**src/rtl/pcie_tx_arb_pkg.sv**
```systemverilog
// Shared encodings, FSM states and the credit check for the PCIe TX VC arbiter.
package pcie_tx_arb_pkg;

  // TLP type encodings carried on usr_type; 2'b11 is reserved and never granted.
  localparam logic [1:0] TLP_P   = 2'b00;
  localparam logic [1:0] TLP_NP  = 2'b01;
  localparam logic [1:0] TLP_CPL = 2'b10;

  // Bit positions that flag an infinite credit pool.
  localparam int HCRED_INF_BIT = 8;
  localparam int DCRED_INF_BIT = 12;

  typedef enum logic [2:0] {
    ST_IDLE = 3'd0,
    ST_ARB  = 3'd1,
    ST_REQ  = 3'd2,
    ST_XFER = 3'd3,
    ST_GAP  = 3'd4
  } arb_state_e;

  // True when the core advertises at least one header credit and enough data
  // credit for a packet of the given type; infinite pools pass unconditionally.
  function automatic logic credit_ok(
    input logic [1:0]  tlp_type,
    input logic [11:0] dcred,
    input logic [8:0]  ca_ph,
    input logic [8:0]  ca_nph,
    input logic [8:0]  ca_cplh,
    input logic [12:0] ca_pd,
    input logic [12:0] ca_npd,
    input logic [12:0] ca_cpld
  );
    logic [8:0]  ca_h;
    logic [12:0] ca_d;
    logic        type_ok;
    logic        h_ok;
    logic        d_ok;
    ca_h    = 9'd0;
    ca_d    = 13'd0;
    type_ok = 1'b1;
    case (tlp_type)
      TLP_P:   begin ca_h = ca_ph;   ca_d = ca_pd;   end
      TLP_NP:  begin ca_h = ca_nph;  ca_d = ca_npd;  end
      TLP_CPL: begin ca_h = ca_cplh; ca_d = ca_cpld; end
      default: type_ok = 1'b0;
    endcase
    h_ok = ca_h[HCRED_INF_BIT] | (ca_h[7:0] != 8'd0);
    d_ok = ca_d[DCRED_INF_BIT] | (ca_d[11:0] >= dcred);
    return type_ok & h_ok & d_ok;
  endfunction

endpackage

```
**src/rtl/pcie_rr_arb.sv**
```systemverilog
// Round-robin picker: first eligible channel at or after ptr_i, wrapping.
module pcie_rr_arb #(
  parameter int NUM_VC = 4,
  parameter int PW     = (NUM_VC > 1) ? $clog2(NUM_VC) : 1
) (
  input  logic [NUM_VC-1:0] elig_i,
  input  logic [PW-1:0]     ptr_i,
  output logic [NUM_VC-1:0] pick_o,
  output logic              valid_o
);

  logic [PW-1:0] idx;
  logic          hit;

  // Walk the channels in priority order from the pointer; the first hit wins.
  always_comb begin
    pick_o  = '0;
    valid_o = 1'b0;
    idx     = '0;
    hit     = 1'b0;
    for (int k = 0; k < NUM_VC; k++) begin
      idx         = PW'((int'(ptr_i) + k) % NUM_VC);
      hit         = ~valid_o & elig_i[idx];
      pick_o[idx] = hit;
      valid_o     = valid_o | hit;
    end
  end

endmodule

```
**src/rtl/pcie_tx_vc_arb.sv**
```systemverilog
// Credit-aware round-robin arbiter multiplexing NUM_VC user TLP sources onto
// the core's single transmit port.
module pcie_tx_vc_arb
  import pcie_tx_arb_pkg::*;
#(
  parameter int NUM_VC  = 4,
  parameter int DATA_W  = 16,
  parameter int DCRED_W = 8
) (
  input  logic                      sys_clk_125,
  input  logic                      rst,
  input  logic [NUM_VC-1:0]         usr_req,
  input  logic [2*NUM_VC-1:0]       usr_type,
  input  logic [DCRED_W*NUM_VC-1:0] usr_dcred,
  input  logic [DATA_W*NUM_VC-1:0]  usr_data,
  input  logic [NUM_VC-1:0]         usr_st,
  input  logic [NUM_VC-1:0]         usr_end,
  input  logic [NUM_VC-1:0]         usr_nlfy,
  output logic [NUM_VC-1:0]         usr_gnt,
  output logic [NUM_VC-1:0]         usr_rdy,
  input  logic                      dl_up,
  input  logic                      tx_rdy,
  input  logic [8:0]                tx_ca_ph,
  input  logic [8:0]                tx_ca_nph,
  input  logic [8:0]                tx_ca_cplh,
  input  logic [12:0]               tx_ca_pd,
  input  logic [12:0]               tx_ca_npd,
  input  logic [12:0]               tx_ca_cpld,
  input  logic                      tx_ca_p_recheck,
  input  logic                      tx_ca_cpl_recheck,
  output logic                      tx_req,
  output logic [DATA_W-1:0]         tx_data,
  output logic                      tx_st,
  output logic                      tx_end,
  output logic                      tx_nlfy
);

  localparam int PW = (NUM_VC > 1) ? $clog2(NUM_VC) : 1;

  arb_state_e        state_q, state_d;
  logic [NUM_VC-1:0] gnt_q, gnt_d;
  logic [PW-1:0]     gidx_q, gidx_d;
  logic [1:0]        gtype_q, gtype_d;
  logic [11:0]       gdcred_q, gdcred_d;
  logic [PW-1:0]     rr_ptr_q, rr_ptr_d;
  logic              recheck_q, recheck_d;

  logic [NUM_VC-1:0] elig_s;
  logic [NUM_VC-1:0] pick_s;
  logic              pick_valid_s;
  logic [PW-1:0]     pick_idx_s;
  logic [1:0]        pick_type_s;
  logic [11:0]       pick_dcred_s;
  logic              recheck_hit_s;
  logic              gnt_cred_ok_s;
  logic [PW-1:0]     rr_next_s;

  // Per-channel eligibility: pending request whose type has enough credit now.
  always_comb begin
    elig_s = '0;
    for (int i = 0; i < NUM_VC; i++) begin
      elig_s[i] = usr_req[i] & credit_ok(usr_type[2*i +: 2],
                                         12'(usr_dcred[DCRED_W*i +: DCRED_W]),
                                         tx_ca_ph, tx_ca_nph, tx_ca_cplh,
                                         tx_ca_pd, tx_ca_npd, tx_ca_cpld);
    end
  end

  pcie_rr_arb #(
    .NUM_VC (NUM_VC),
    .PW     (PW)
  ) u_rr (
    .elig_i  (elig_s),
    .ptr_i   (rr_ptr_q),
    .pick_o  (pick_s),
    .valid_o (pick_valid_s)
  );

  // Decode the one-hot pick into an index and capture that channel's type/credit ask.
  always_comb begin
    pick_idx_s   = '0;
    pick_type_s  = TLP_P;
    pick_dcred_s = 12'd0;
    for (int i = 0; i < NUM_VC; i++) begin
      pick_idx_s   = pick_s[i] ? PW'(i) : pick_idx_s;
      pick_type_s  = pick_s[i] ? usr_type[2*i +: 2] : pick_type_s;
      pick_dcred_s = pick_s[i] ? 12'(usr_dcred[DCRED_W*i +: DCRED_W]) : pick_dcred_s;
    end
  end

  // Non-posted shares the posted recheck strobe; completions have their own.
  assign recheck_hit_s = (gtype_q == TLP_CPL) ? tx_ca_cpl_recheck : tx_ca_p_recheck;
  assign gnt_cred_ok_s = credit_ok(gtype_q, gdcred_q, tx_ca_ph, tx_ca_nph, tx_ca_cplh,
                                   tx_ca_pd, tx_ca_npd, tx_ca_cpld);
  assign rr_next_s     = (gidx_q == PW'(NUM_VC - 1)) ? '0 : gidx_q + PW'(1);

  // Next-state logic: arbitration, core handshake, transfer and link-down abort.
  always_comb begin
    state_d   = state_q;
    gnt_d     = gnt_q;
    gidx_d    = gidx_q;
    gtype_d   = gtype_q;
    gdcred_d  = gdcred_q;
    rr_ptr_d  = rr_ptr_q;
    recheck_d = 1'b0;
    if (!dl_up) begin
      state_d = ST_IDLE;
      gnt_d   = '0;
    end else begin
      case (state_q)
        ST_IDLE: state_d = ST_ARB;
        ST_ARB: begin
          if (pick_valid_s) begin
            state_d  = ST_REQ;
            gnt_d    = pick_s;
            gidx_d   = pick_idx_s;
            gtype_d  = pick_type_s;
            gdcred_d = pick_dcred_s;
          end else begin
            state_d = ST_ARB;
          end
        end
        ST_REQ: begin
          if (recheck_q && !gnt_cred_ok_s) begin
            state_d = ST_ARB;
            gnt_d   = '0;
          end else if (tx_rdy) begin
            state_d = ST_XFER;
          end else begin
            recheck_d = recheck_hit_s;
          end
        end
        ST_XFER: begin
          if (usr_end[gidx_q]) begin
            state_d  = ST_GAP;
            gnt_d    = '0;
            rr_ptr_d = rr_next_s;
          end else begin
            state_d = ST_XFER;
          end
        end
        ST_GAP: state_d = ST_ARB;
        default: begin
          state_d = ST_IDLE;
          gnt_d   = '0;
        end
      endcase
    end
  end

  // State and grant registers; reset clears everything including the RR pointer.
  always_ff @(posedge sys_clk_125 or posedge rst) begin
    if (rst) begin
      state_q   <= ST_IDLE;
      gnt_q     <= '0;
      gidx_q    <= '0;
      gtype_q   <= TLP_P;
      gdcred_q  <= 12'd0;
      rr_ptr_q  <= '0;
      recheck_q <= 1'b0;
    end else begin
      state_q   <= state_d;
      gnt_q     <= gnt_d;
      gidx_q    <= gidx_d;
      gtype_q   <= gtype_d;
      gdcred_q  <= gdcred_d;
      rr_ptr_q  <= rr_ptr_d;
      recheck_q <= recheck_d;
    end
  end

  // Core-side outputs; the data path is a zero-latency mux of the granted channel.
  always_comb begin
    usr_gnt = gnt_q;
    usr_rdy = '0;
    tx_req  = (state_q == ST_REQ);
    tx_data = '0;
    tx_st   = 1'b0;
    tx_end  = 1'b0;
    tx_nlfy = 1'b0;
    if (state_q == ST_XFER) begin
      usr_rdy = gnt_q;
      for (int i = 0; i < NUM_VC; i++) begin
        tx_data = tx_data | (usr_data[DATA_W*i +: DATA_W] & {DATA_W{PW'(i) == gidx_q}});
        tx_st   = tx_st   | (usr_st[i]   & (PW'(i) == gidx_q));
        tx_end  = tx_end  | (usr_end[i]  & (PW'(i) == gidx_q));
        tx_nlfy = tx_nlfy | (usr_nlfy[i] & (PW'(i) == gidx_q));
      end
    end else begin
      usr_rdy = '0;
    end
  end

endmodule

```
**config.mk**
```make
export PLATFORM = asap7
export DESIGN_NAME = pcie_tx_vc_arb
export DESIGN_NICKNAME = d
export VERILOG_FILES = /design/src/rtl/pcie_tx_arb_pkg.sv /design/src/rtl/pcie_rr_arb.sv /design/src/rtl/pcie_tx_vc_arb.sv
export SDC_FILE = /design/constraint.sdc
export NUM_CORES = 1
export LEC_CHECK = 0
export BUFFER_PORTS_ARGS = -buffer_cell BUFx3_ASAP7_75t_R
export CAP_MARGIN = 30
export CELL_PAD_IN_SITES_DETAIL_PLACEMENT = 1
export CELL_PAD_IN_SITES_GLOBAL_PLACEMENT = 2
export CORE_MARGIN = 1
export CORE_UTILIZATION = 32
export CORNER = TC
export CTS_BUF_LIST = BUFx16f_ASAP7_75t_R
export DETAILED_ROUTE_END_ITERATION = 7
export PLACE_DENSITY = 0.95
export SYNTH_ARGS = -nofsm -noshare
export SYNTH_HDL_FRONTEND = slang
export SYNTH_SLANG_ARGS = --single-unit
export TNS_END_PERCENT = 5
```
**constraint.sdc**
```tcl
# times in ps, capacitances in fF
create_clock -name sys_clk_125 -period 640 [get_ports sys_clk_125]
set_input_delay 32 -clock sys_clk_125 [delete_from_list [all_inputs] [get_ports sys_clk_125]]
set_output_delay 32 -clock sys_clk_125 [all_outputs]
set_load 2 [all_outputs]
```
; ---- After elaboration in Yosys (flattened, before gate mapping)
; Index checks and enable logic that the tools add are counted.
[totals]
out_inout_bits = 28
input_bits = 192
register_bits = 26
[op_classes]
order_cmp = 14
n_mux = 69
n_eq_ne = 23
n_reduce_logical = 27
bitwise_logic = 62
addsub = 4
[ops]
columns = operator, n
row1 = $pmux 13 s3, 5
row2 = $pmux 9 s3, 5
row3 = $and 16x16->16, 4
row4 = $ge 12x8->1, 4
row5 = $or 16x16->16, 3
row6 = $reduce_bool 8->1, 5
row7 = $mux 8, 4
row8 = $and 1x1->1, 29
row9 = $mux 1, 23
row10 = $or 1x1->1, 22
row11 = $mux 4, 5
row12 = $mux 16, 1
row13 = $mux 2, 8
row14 = $pmux 4 s4, 1
row15 = $lt 2x3->1 const B, 5
row16 = $reduce_or 3->1, 5
row17 = $bwmux 4, 3
row18 = $eq 2x2->1 const B, 6
row19 = $ge 12x12->1, 1
row20 = $logic_not 2->1, 6
row21 = $mux 3, 4
row22 = $pmux 3 s4, 1
row23 = $bmux 1 s2, 5
row24 = $eq 2x1->1 const B, 5
row25 = other kinds (21), 39

; ---- Logic depth before layout (Yosys ltp)
; Gate-level depths: netlist (run 1).
[logic_depth]
depth_word = 22
mapped_depth = 15

; ---- Cells and area by module
; From an unflattened synthesis (run 1), not the netlist that was laid out.
[unflattened]
cells_unflattened = 601
area_unflattened_um2 = 64.356
[by_module_without_submodules]
columns = mod, n_inst, cells_per_inst, area_per_inst_um2, seq_area_each_um2
row1 = pcie_tx_vc_arb, 1, 578, 62.009, 8.340
row2 = pcie_rr_arb, 1, 23, 2.347, 0.000

; ---- Least setup slack after synthesis (run 1)
; Ideal clock, no wire load.
[synth_timing]
path_kind = input to register
from = input port tx_ca_cpld[8]
to = register gdcred_q[6]
required_ps = 621.2
path_stages = 13
n_path_buf = 1
setup_slack_ps = 183.9
arrival_ps = 437.3
cell_sequence = OR4x1 OA22x2 AO222x2 AO31x2 AO21x1 AO221x1 AO32x1 AO222x2 AOI211x1 OA211x2 BUFx6f AO221x1 OA21x2
[synth_via]
elab_chain_len = 20
[synth_rtl]
columns = item, line
row1 = "start, declared", pcie_tx_vc_arb.sv:28  ; input logic [12:0] tx_ca_cpld,
row2 = $pmux 13 s3, pcie_tx_arb_pkg.sv:41  ; case (tlp_type)
row3 = $ge 12x8->1, pcie_tx_arb_pkg.sv:48  ; d_ok = ca_d[DCRED_INF_BIT] | (ca_d[11:0] >= dcred);
row4 = $or 1x1->1, pcie_tx_arb_pkg.sv:48
row5 = $and 1x1->1, pcie_tx_arb_pkg.sv:49  ; return type_ok & h_ok & d_ok;
row6 = $and 1x1->1, pcie_tx_vc_arb.sv:62  ; elig_s[i] = usr_req[i] & credit_ok(usr_type[2*i +: 2],
row7 = $bmux 1 s2, pcie_rr_arb.sv:23  ; hit = ~valid_o & elig_i[idx];
row8 = $mux 1 (implied by the code), pcie_rr_arb.sv:23
row9 = $not 1->1, pcie_rr_arb.sv:23
row10 = $and 1x1->1, pcie_rr_arb.sv:23
row11 = $or 1x1->1, pcie_rr_arb.sv:25  ; valid_o = valid_o | hit;
row12 = $not 1->1, pcie_rr_arb.sv:23
row13 = $and 1x1->1, pcie_rr_arb.sv:23
row14 = $or 1x1->1, pcie_rr_arb.sv:25
row15 = $not 1->1, pcie_rr_arb.sv:23
row16 = $and 1x1->1, pcie_rr_arb.sv:23
row17 = $bwmux 4, pcie_rr_arb.sv:24  ; pick_o[idx] = hit;
row18 = $mux 8 (4 in series), pcie_tx_vc_arb.sv:87  ; pick_dcred_s = pick_s[i] ? 12'(usr_dcred[DCRED_W*i +: DCRED_W]) : pick_dcred_s;
row19 = "end signal, assigned", pcie_tx_vc_arb.sv:166  ; gdcred_q <= gdcred_d;
row20 = "end, declared", pcie_tx_vc_arb.sv:44  ; logic [11:0] gdcred_q, gdcred_d;
; Several ways; a longest one is shown, not always the timed one. The select of a mux whose other input is x is not followed.
; A chain may end at the register's enable or synchronous reset.

; ---- Worst setup path after layout (run 1)
[layout_timing]
from = input port usr_type[1]
to = register state_q[1]
[layout_via]
elab_chain_len = 21
[layout_rtl]
columns = item, line
row1 = "start, declared", pcie_tx_vc_arb.sv:13  ; input logic [2*NUM_VC-1:0] usr_type,
row2 = "parallel branches: the longest is 5 deep, another holds $ge 12x8->1", --
row3 = $and 1x1->1 *, pcie_tx_arb_pkg.sv:49
row4 = $and 1x1->1 *, pcie_tx_vc_arb.sv:62
row5 = $bmux 1 s2, pcie_rr_arb.sv:23
row6 = $mux 1 (implied by the code), pcie_rr_arb.sv:23
row7 = $not 1->1, pcie_rr_arb.sv:23
row8 = $and 1x1->1, pcie_rr_arb.sv:23
row9 = $or 1x1->1, pcie_rr_arb.sv:25
row10 = $not 1->1, pcie_rr_arb.sv:23
row11 = $and 1x1->1, pcie_rr_arb.sv:23
row12 = $or 1x1->1, pcie_rr_arb.sv:25
row13 = $not 1->1, pcie_rr_arb.sv:23
row14 = $and 1x1->1, pcie_rr_arb.sv:23
row15 = $or 1x1->1 *, pcie_rr_arb.sv:25
row16 = $mux 2 *, pcie_tx_vc_arb.sv:113  ; if (pick_valid_s) begin
row17 = $pmux 3 s4 *, pcie_tx_vc_arb.sv:110  ; case (state_q)
row18 = $mux 3 *, pcie_tx_vc_arb.sv:106  ; if (!dl_up) begin
row19 = "end signal, assigned", pcie_tx_vc_arb.sv:162  ; state_q <= state_d;
row20 = "end, declared", pcie_tx_vc_arb.sv:40  ; arb_state_e state_q, state_d;
; Every way passes the cells marked *. The select of a mux whose other input is x is not followed.

==> impl_metrics.csv, run 1 <==
group,metric,value,unit
sta,final_hold_vios,0,
routing,m4_wirelength,341,um
finish,finalCoreUtilization,42.2,%
pwr,seq_power_share,17.3,%
setup_path,critical_path_arrival,552,ps
setup_path,timing.rr.start,"gtype_q[1]$_DFFE_PP0P_",
pwr,power_leakage,76.5,nW
floorplan,floorplan.io_pins,220,
grt,globalRoute.totalOverflow,0,
pwr,sw_frac_of_total,42.6,%
setup_path,crit_path_cell_trace,"BUFx3, INVx1, AND2x2, AO22x1, XNOR2x2, AND3x1, AO221x1, AO21x1, NAND2x1, NAND2x1, OAI21x1, INVx1, OR3x1",
cts,postCtsSetupBuffers,0,
setup_path,cp_num_buf_inv,3,
sta,slew_headroom,23.3,%
routing,drtPass1Iterations,4,
synth,synth-seq-area-share,12.1,%
sta,period_needed,522,ps
min_path,min_path_type,"input pin to flip-flop",
routing,drc_errors,0,
setup_path,timing.critical_path.to_type,"flip-flop",
placement,gp_congestion,0.586,
pwr,intPower,0.312,mW
setup_path,cp_max_fo,21,
synth,ys_types,38,
floorplan,initial_utilization,32.3,%
routing,detail-route-antenna-nets,0,
synth,synth_seq_cells,22,
setup_path,critical_path.slowest_cell,"OAI21x1_ASAP7_75t_R",
grt,groute.usage.overall,10.5,%
synth,cell_area_after_technology_mapping,68.8,um2
routing,overall_routed_net_length,2550,um
floorplan,fp.dieW,16.7,um
synth,synth_warn,1,
synth,synthesis.area_per_instance,0.109,um2
placement,dp.final_hpwl,2120,um
pwr,power_frac_clock,8.9,%
finish,final_nets,1026,
synth,ys_async_sr_fraction,100,%
sta,drv_slew,0,
finish,antenna_diode_count,0,
cts,hold_buffers,0,
pwr,p_sw,0.232,mW
floorplan,area_of_the_placeable_core,213,um2
floorplan,die_height,16.7,um
grt,vias_in_the_first_global_route,6757,
sta,unrepaired_setup_endpoints_after_global_routing,"false",
cts,clkTransAtPathRegs,11,ps
routing,via_count,7303,
pwr,ir_worst_vdd,0.00182,V
pwr,p_total,0.544,mW
routing,dr_wl_m3,1160,um
sta,setup_viol,0,
placement,place.port_buffers,219,
run,timing.max_cap.violations,0,
routing,maxUsedRoutingLayer,"M5",
sta,final.setup_skew,1.63,ps
sta,fin_setup_tns,0,ps
floorplan,rows,54,
routing,wl_per_cell,2.71,um
setup_path,critical-path-max-stage-delay,79,ps
floorplan,die-area,278,um2
setup_path,crit_type,"input pin to flip-flop",
cts,cts_root_buffer,"BUFx16f_ASAP7_75t_R",
grt,first_pass_grt_wire_length,3750,um
sta,worst_slew_pin_slew,245,ps
cts,cts_repair_resize_count,0,
sta,min_period_over_period,81.5,%
grt,maximum_number_of_pins_on_one_net_before_global_route_repair,42,
setup_path,worstPathRequired,670,ps
setup_path,cp_top_family,"compound AO/OA/AOI/OAI gates",
cts,cts.htree.levels,1,
cts,cts_buffers,3,
routing,drt_iter0_markers,175,
min_path,hold_path.startpoint,"dl_up",
pwr,share_comb_of_total_power,73.8,%
cts,cts_max_path_bufs,2,
synth,primary_flip_flop_cell_chosen_by_synthesis_mapping,"DFFASRHQNx1_ASAP7_75t_R",
synth,netlist_instances,629,
run_status,run_status,"finished clean",
routing,m2Wirelength,932,um
cts,clock_tree_from_tritoncts,"done",
finish,final_layout_size_suffix_gt1_share,55.0,%
setup_path,setup.worst_path.start,"usr_type[1]",
cts,worst_skew_pair.late_latency,37,ps
setup_path,worst_setup_sp_type,"input pin",
pwr,power_density,6040,nW/um2
routing,vias_per_cell,7.76,
finish,syn2layout_area_growth,30.8,%
sta,clock.fmax,1.92,GHz
cts,cts.sink_count,22,
sequential cells by signal, summed over array words and instances (netlist names):
| signal | flops |
|---|---|
| gdcred_q | 8 |
| rr_ptr_q | 2 |
| state_q | 3 |
| usr_gnt | 4 |
| recheck_q | 1 |
| gtype_q | 2 |
| gidx_q | 2 |
layout make-up:
type / count / area, um2
fillers: 1497 / 123
multi-input cells: 514 / 54.9
repair buffers: 223 / 19.5
flip-flops and latches: 22 / 8.34
well taps: 108 / 3.15
inverters: 48 / 2.10
clock buffers: 3 / 0.962
tie cells: 22 / 0.962
clock inverters: 1 / 0.0583
layer usage:
layer	up-vias	track usage (%)
M7	-	0
M6	0	0
M5	0	3.17
M4	87	3.59
M3	565	20.6
M2	3924	24.0
M1	2727	-
per-stage QoR:
step | instances | hold slack (ps) | worst slack (ps) | cell area (um2)
floorplan | 650 | 51.8 | 184 | 69.7
global placement | 937 | 65.9 | 96.9 | 89.0
detailed placement | 937 | 65.9 | 86.9 | 89.0
CTS | 941 | 26.1 | 127 | 90.0
global route | 941 | 28.4 | 102 | 90.0
finish | 941 | 27.5 | 118 | 90.0
worst paths after layout:
path	end	slack, ps	cells past startpoint
hold reg to reg	gdcred_q[4]$_DFFE_PP0P_	74	2
setup reg to reg	usr_gnt[2]$_DFFE_PP0P_	137	12
hold / removal	state_q[2]$_DFFE_PP0P_	27	2
setup / recovery	state_q[1]$_DFFE_PP0P_	118	13
min in group asynchronous	usr_gnt[2]$_DFFE_PP0P_	37	2
max in group asynchronous	state_q[2]$_DFFE_PP0P_	569	2
layout by cell type (no fill, tap or decap):
master,Yosys,routed
AOI21x1_ASAP7_75t_R,2,2
OR5x1_ASAP7_75t_R,2,2
INVx2_ASAP7_75t_R,0,1
AND3x1_ASAP7_75t_R,13,13
XOR2x2_ASAP7_75t_R,2,2
AOI211x1_ASAP7_75t_R,7,7
INVx1_ASAP7_75t_R,48,48
AO21x1_ASAP7_75t_R,98,98
OR2x2_ASAP7_75t_R,36,36
AO22x1_ASAP7_75t_R,29,29
NAND2x1_ASAP7_75t_R,26,26
AOI22x1_ASAP7_75t_R,19,19
OR3x1_ASAP7_75t_R,15,15
NOR2x1_ASAP7_75t_R,6,6
OA21x2_ASAP7_75t_R,30,30
TIEHIx1_ASAP7_75t_R,1,22
BUFx3_ASAP7_75t_R,3,223
NAND3x1_ASAP7_75t_R,2,2
MAJx2_ASAP7_75t_R,9,9
DFFASRHQNx1_ASAP7_75t_R,22,22
BUFx16f_ASAP7_75t_R,0,3
AO222x2_ASAP7_75t_R,2,2
OA22x2_ASAP7_75t_R,7,7
OA221x2_ASAP7_75t_R,1,1
AND2x2_ASAP7_75t_R,100,100
XNOR2x2_ASAP7_75t_R,6,6
AND4x2_ASAP7_75t_R,1,1
AO32x1_ASAP7_75t_R,4,4
OR4x1_ASAP7_75t_R,11,11
OA211x2_ASAP7_75t_R,33,33
AO31x2_ASAP7_75t_R,1,1
AND4x1_ASAP7_75t_R,5,5
AO211x2_ASAP7_75t_R,3,3
AO221x1_ASAP7_75t_R,27,27
AND5x1_ASAP7_75t_R,3,3
AOI221x1_ASAP7_75t_R,6,6
OAI22x1_ASAP7_75t_R,2,2
OAI21x1_ASAP7_75t_R,6,6
logic make-up (layout without fill, tap and decap cells):
logic type | Yosys count | in the layout | share of synthesized area [%]
AOI/OAI and AO/OA | 277 | 277 | 47.5
xor gates and xnor gates | 8 | 8 | 1.86
adders and majority gates | 9 | 9 | 1.72
buffers and inverters | 92 | 275 | 7.99
DFF | 22 | 22 | 12.1
other | 1 | 22 | 0.0636
and+or+nand+nor | 220 | 220 | 28.8
cells in the mapped netlist (all sizes together), types with 3 or more instances:
master | count | area, um2
OR3 | 15 | 1.31
NAND2 | 26 | 2.27
AND3 | 13 | 1.14
XNOR2 | 6 | 0.962
OA22 | 7 | 1.02
NOR2 | 6 | 0.525
AO32 | 4 | 0.467
BUF | 44 | 3.40
AO22 | 29 | 3.81
AND2 | 100 | 8.75
AO221 | 27 | 3.94
INV | 48 | 2.10
AND5 | 3 | 0.350
AND4 | 6 | 0.627
AO21 | 98 | 8.57
MAJ | 9 | 1.18
AOI221 | 6 | 1.22
OAI21 | 6 | 0.700
OA21 | 30 | 3.06
AOI211 | 7 | 1.22
AO211 | 3 | 0.700
OR2 | 36 | 3.15
DFFASRHQN | 22 | 8.34
OR4 | 11 | 1.12
AOI22 | 19 | 2.77
OA211 | 33 | 3.85
power by group through the flow:
stage          logic (mW)  registers, mW  clock network, mW
2_1_floorplan       0.345         0.0766                  0
3_3_place_gp        0.399         0.0948                  0
3_5_place_dp        0.401         0.0945                  0
4_1_cts             0.402         0.0940             0.0484
5_1_grt             0.419         0.0958             0.0497
6_report            0.402         0.0939             0.0484
No activity file was read; power rests on OpenSTA's default activity.
==> inputs of run 2 (changes only) <==
--- a/config.mk
+++ b/config.mk
@@ -10,11 +10,11 @@
 export CELL_PAD_IN_SITES_DETAIL_PLACEMENT = 1
 export CELL_PAD_IN_SITES_GLOBAL_PLACEMENT = 2
 export CORE_MARGIN = 1
-export CORE_UTILIZATION = 32
+export CORE_UTILIZATION = 26
 export CORNER = TC
 export CTS_BUF_LIST = BUFx16f_ASAP7_75t_R
 export DETAILED_ROUTE_END_ITERATION = 7
-export PLACE_DENSITY = 0.95
+export PLACE_DENSITY = 0.89
 export SYNTH_ARGS = -nofsm -noshare
 export SYNTH_HDL_FRONTEND = slang
 export SYNTH_SLANG_ARGS = --single-unit
==> constraint.sdc (replaced) <==
# times in ps, capacitances in fF
create_clock -name sys_clk_125 -period 430 [get_ports sys_clk_125]
set_input_delay 21.5 -clock sys_clk_125 [delete_from_list [all_inputs] [get_ports sys_clk_125]]
set_output_delay 21.5 -clock sys_clk_125 [all_outputs]
set_load 2 [all_outputs]
==> impl_metrics.csv, run 2 (same netlist as run 1, synthesis figures left out) <==
group,metric,value,unit
grt,first_pass_grt_wire_length,4130,um
cts,clock_tree_from_tritoncts,"done",
pwr,power_density,8840,nW/um2
grt,globalRoute.totalOverflow,0,
min_path,min_path_type,"input pin to flip-flop",
grt,vias_in_the_first_global_route,7307,
floorplan,rows,59,
cts,clkTransAtPathRegs,11,ps
sta,period_needed,441,ps
routing,detail-route-antenna-nets,0,
cts,cts.htree.levels,1,
finish,largest_reg_flops,8,
floorplan,initial_utilization,26.7,%
finish,most-common-layout-cells,"BUFx3_ASAP7_75t_R (304), AND2x2_ASAP7_75t_R (100), AO21x1_ASAP7_75t_R (98)",
cts,cts_root_buffer,"BUFx16f_ASAP7_75t_R",
run_status,run_status,"finished, violations left",
setup_path,critical-path-max-stage-delay,47,ps
sta,final_hold_vios,0,
routing,drtPass1Iterations,6,
setup_path,cp_top_family,"compound AO/OA/AOI/OAI gates",
floorplan,area_of_the_placeable_core,258,um2
placement,pre_cts_ws,-55.2,ps
placement,place.port_buffers,219,
pwr,power_leakage,87.8,nW
placement,dp.final_hpwl,2350,um
sta,finalWorstSetupSlack,-10.8,ps
cts,cts_max_path_bufs,2,
placement,gp_congestion,0.635,
finish,antenna_diode_count,0,
finish,final_nets,1115,
setup_path,cp_max_fo,6,
finish,finalCoreUtilization,38.2,%
cts,worst_skew_pair.late_latency,38,ps
finish,mostFrequentLayoutCell,"BUFx3_ASAP7_75t_R",
sta,slew_headroom,40.4,%
floorplan,die-area,334,um2
setup_path,worst_setup_sp_type,"input pin",
sta,drv_slew,0,
floorplan,die_height,18.3,um
pwr,ir_worst_vdd,0.00342,V
sta,worst_slew_pin_slew,191,ps
routing,drc_errors,0,
sta,min_period_over_period,103,%
routing,overall_routed_net_length,2780,um
setup_path,crit_path_cell_trace,"BUFx3, OR4x1, OA22x2, AO222x2, AO31x2, AO21x1, AO221x1, AO32x1, AO222x2, AOI211x1, OA211x2, AO221x1, OA22x2",
sta,fin_setup_tns,-112,ps
setup_path,critical_path.slowest_cell,"OA211x2_ASAP7_75t_R",
routing,via_count,7754,
finish,top_register,"gdcred_q",
pwr,p_total,0.871,mW
routing,wl_per_cell,2.67,um
setup_path,critical_path_arrival,460,ps
cts,cts.sink_count,22,
grt,groute.usage.overall,9.68,%
routing,drt_iter0_markers,212,
grt,maximum_number_of_pins_on_one_net_before_global_route_repair,37,
setup_path,cp_num_buf_inv,1,
floorplan,fp.dieW,18.3,um
setup_path,crit_type,"input pin to flip-flop",
run,timing.max_cap.violations,0,
floorplan,floorplan.io_pins,220,
finish,syn2layout_area_growth,43.2,%
finish,final_layout_size_suffix_gt1_share,59.7,%
sta,clock.fmax,2.27,GHz
setup_path,timing.critical_path.to_type,"flip-flop",
run_status,failed_checks,"setup timing",
routing,vias_per_cell,7.46,
cts,cts_buffers,3,
sta,setup_viol,15,
setup_path,worstPathRequired,449,ps
sta,unrepaired_setup_endpoints_after_global_routing,"true",
sta,final.setup_skew,2.34,ps
## run 2: changes by cell type in the layout (fill, tap and decap cells not counted), sizes merged
cell   change
BUF       +87
OA211      +2
## run 2: path summary, 6_finish.rpt
kind / startpoint / endpoint / slack (ps) / cells past startpoint
max in group asynchronous: rst / state_q[0]$_DFFE_PP0P_ / 368 / 2
min in group asynchronous: rst / usr_gnt[2]$_DFFE_PP0P_ / 29 / 2
worst max-delay path: tx_ca_pd[9] / gtype_q[0]$_DFFE_PP0P_ / -11 / 13
worst min-delay path: dl_up / state_q[2]$_DFFE_PP0P_ / 15 / 2
worst min register to register: gdcred_q[4]$_DFFE_PP0P_ / gdcred_q[4]$_DFFE_PP0P_ / 72 / 2
worst max register to register: gtype_q[1]$_DFFE_PP0P_ / usr_gnt[2]$_DFFE_PP0P_ / -5 / 12
## run 2: area by class of cell
class	count	area [um2]
clock buffer	3	0.962
clock inverter	1	0.0729
fill	1717	160
inverter	48	2.11
multi-input combinational	516	55.2
sequential	22	8.34
tap	118	3.44
tie	22	0.962
timing repair buffer	310	27.4
## run 2: timing repair
action | CTS | global route
hold buffers | 0 | 0
gates cloned | 2 | 0
pin swaps | 8 | 4
setup endpoints to repair | 16 | 18
setup buffers | 2 | 0
gates resized for setup | 2 | 2
## run 2: power by group
group	switching, mW	total [mW]	internal [mW]	leakage (nW)
clock	0.0248	0.0741	0.0493	1.61
sequential	0.0287	0.124	0.0958	3.77
combinational	0.309	0.672	0.363	82.4
total	0.363	0.871	0.508	87.8
## run 2: routing by layer
layer  global-route usage, %  part of all wire [%]  routed length [um]
M7                         0                     0                   0
M6                         0                     0                   0
M5                      3.45                   5.7                 157
M4                      3.30                    13                 350
M3                      19.2                    46                1280
M2                      21.2                    36                 994
## run 2: stage by stage
step	hold WS [ps]	cell area, um2	std cells
after detailed placement	55.0	97.0	1032
after global placement	54.8	97.0	1032
after CTS	14.4	98.5	1040
after floorplan	41.3	69.8	650
after global routing	16.6	98.5	1040
final	15.3	98.5	1040
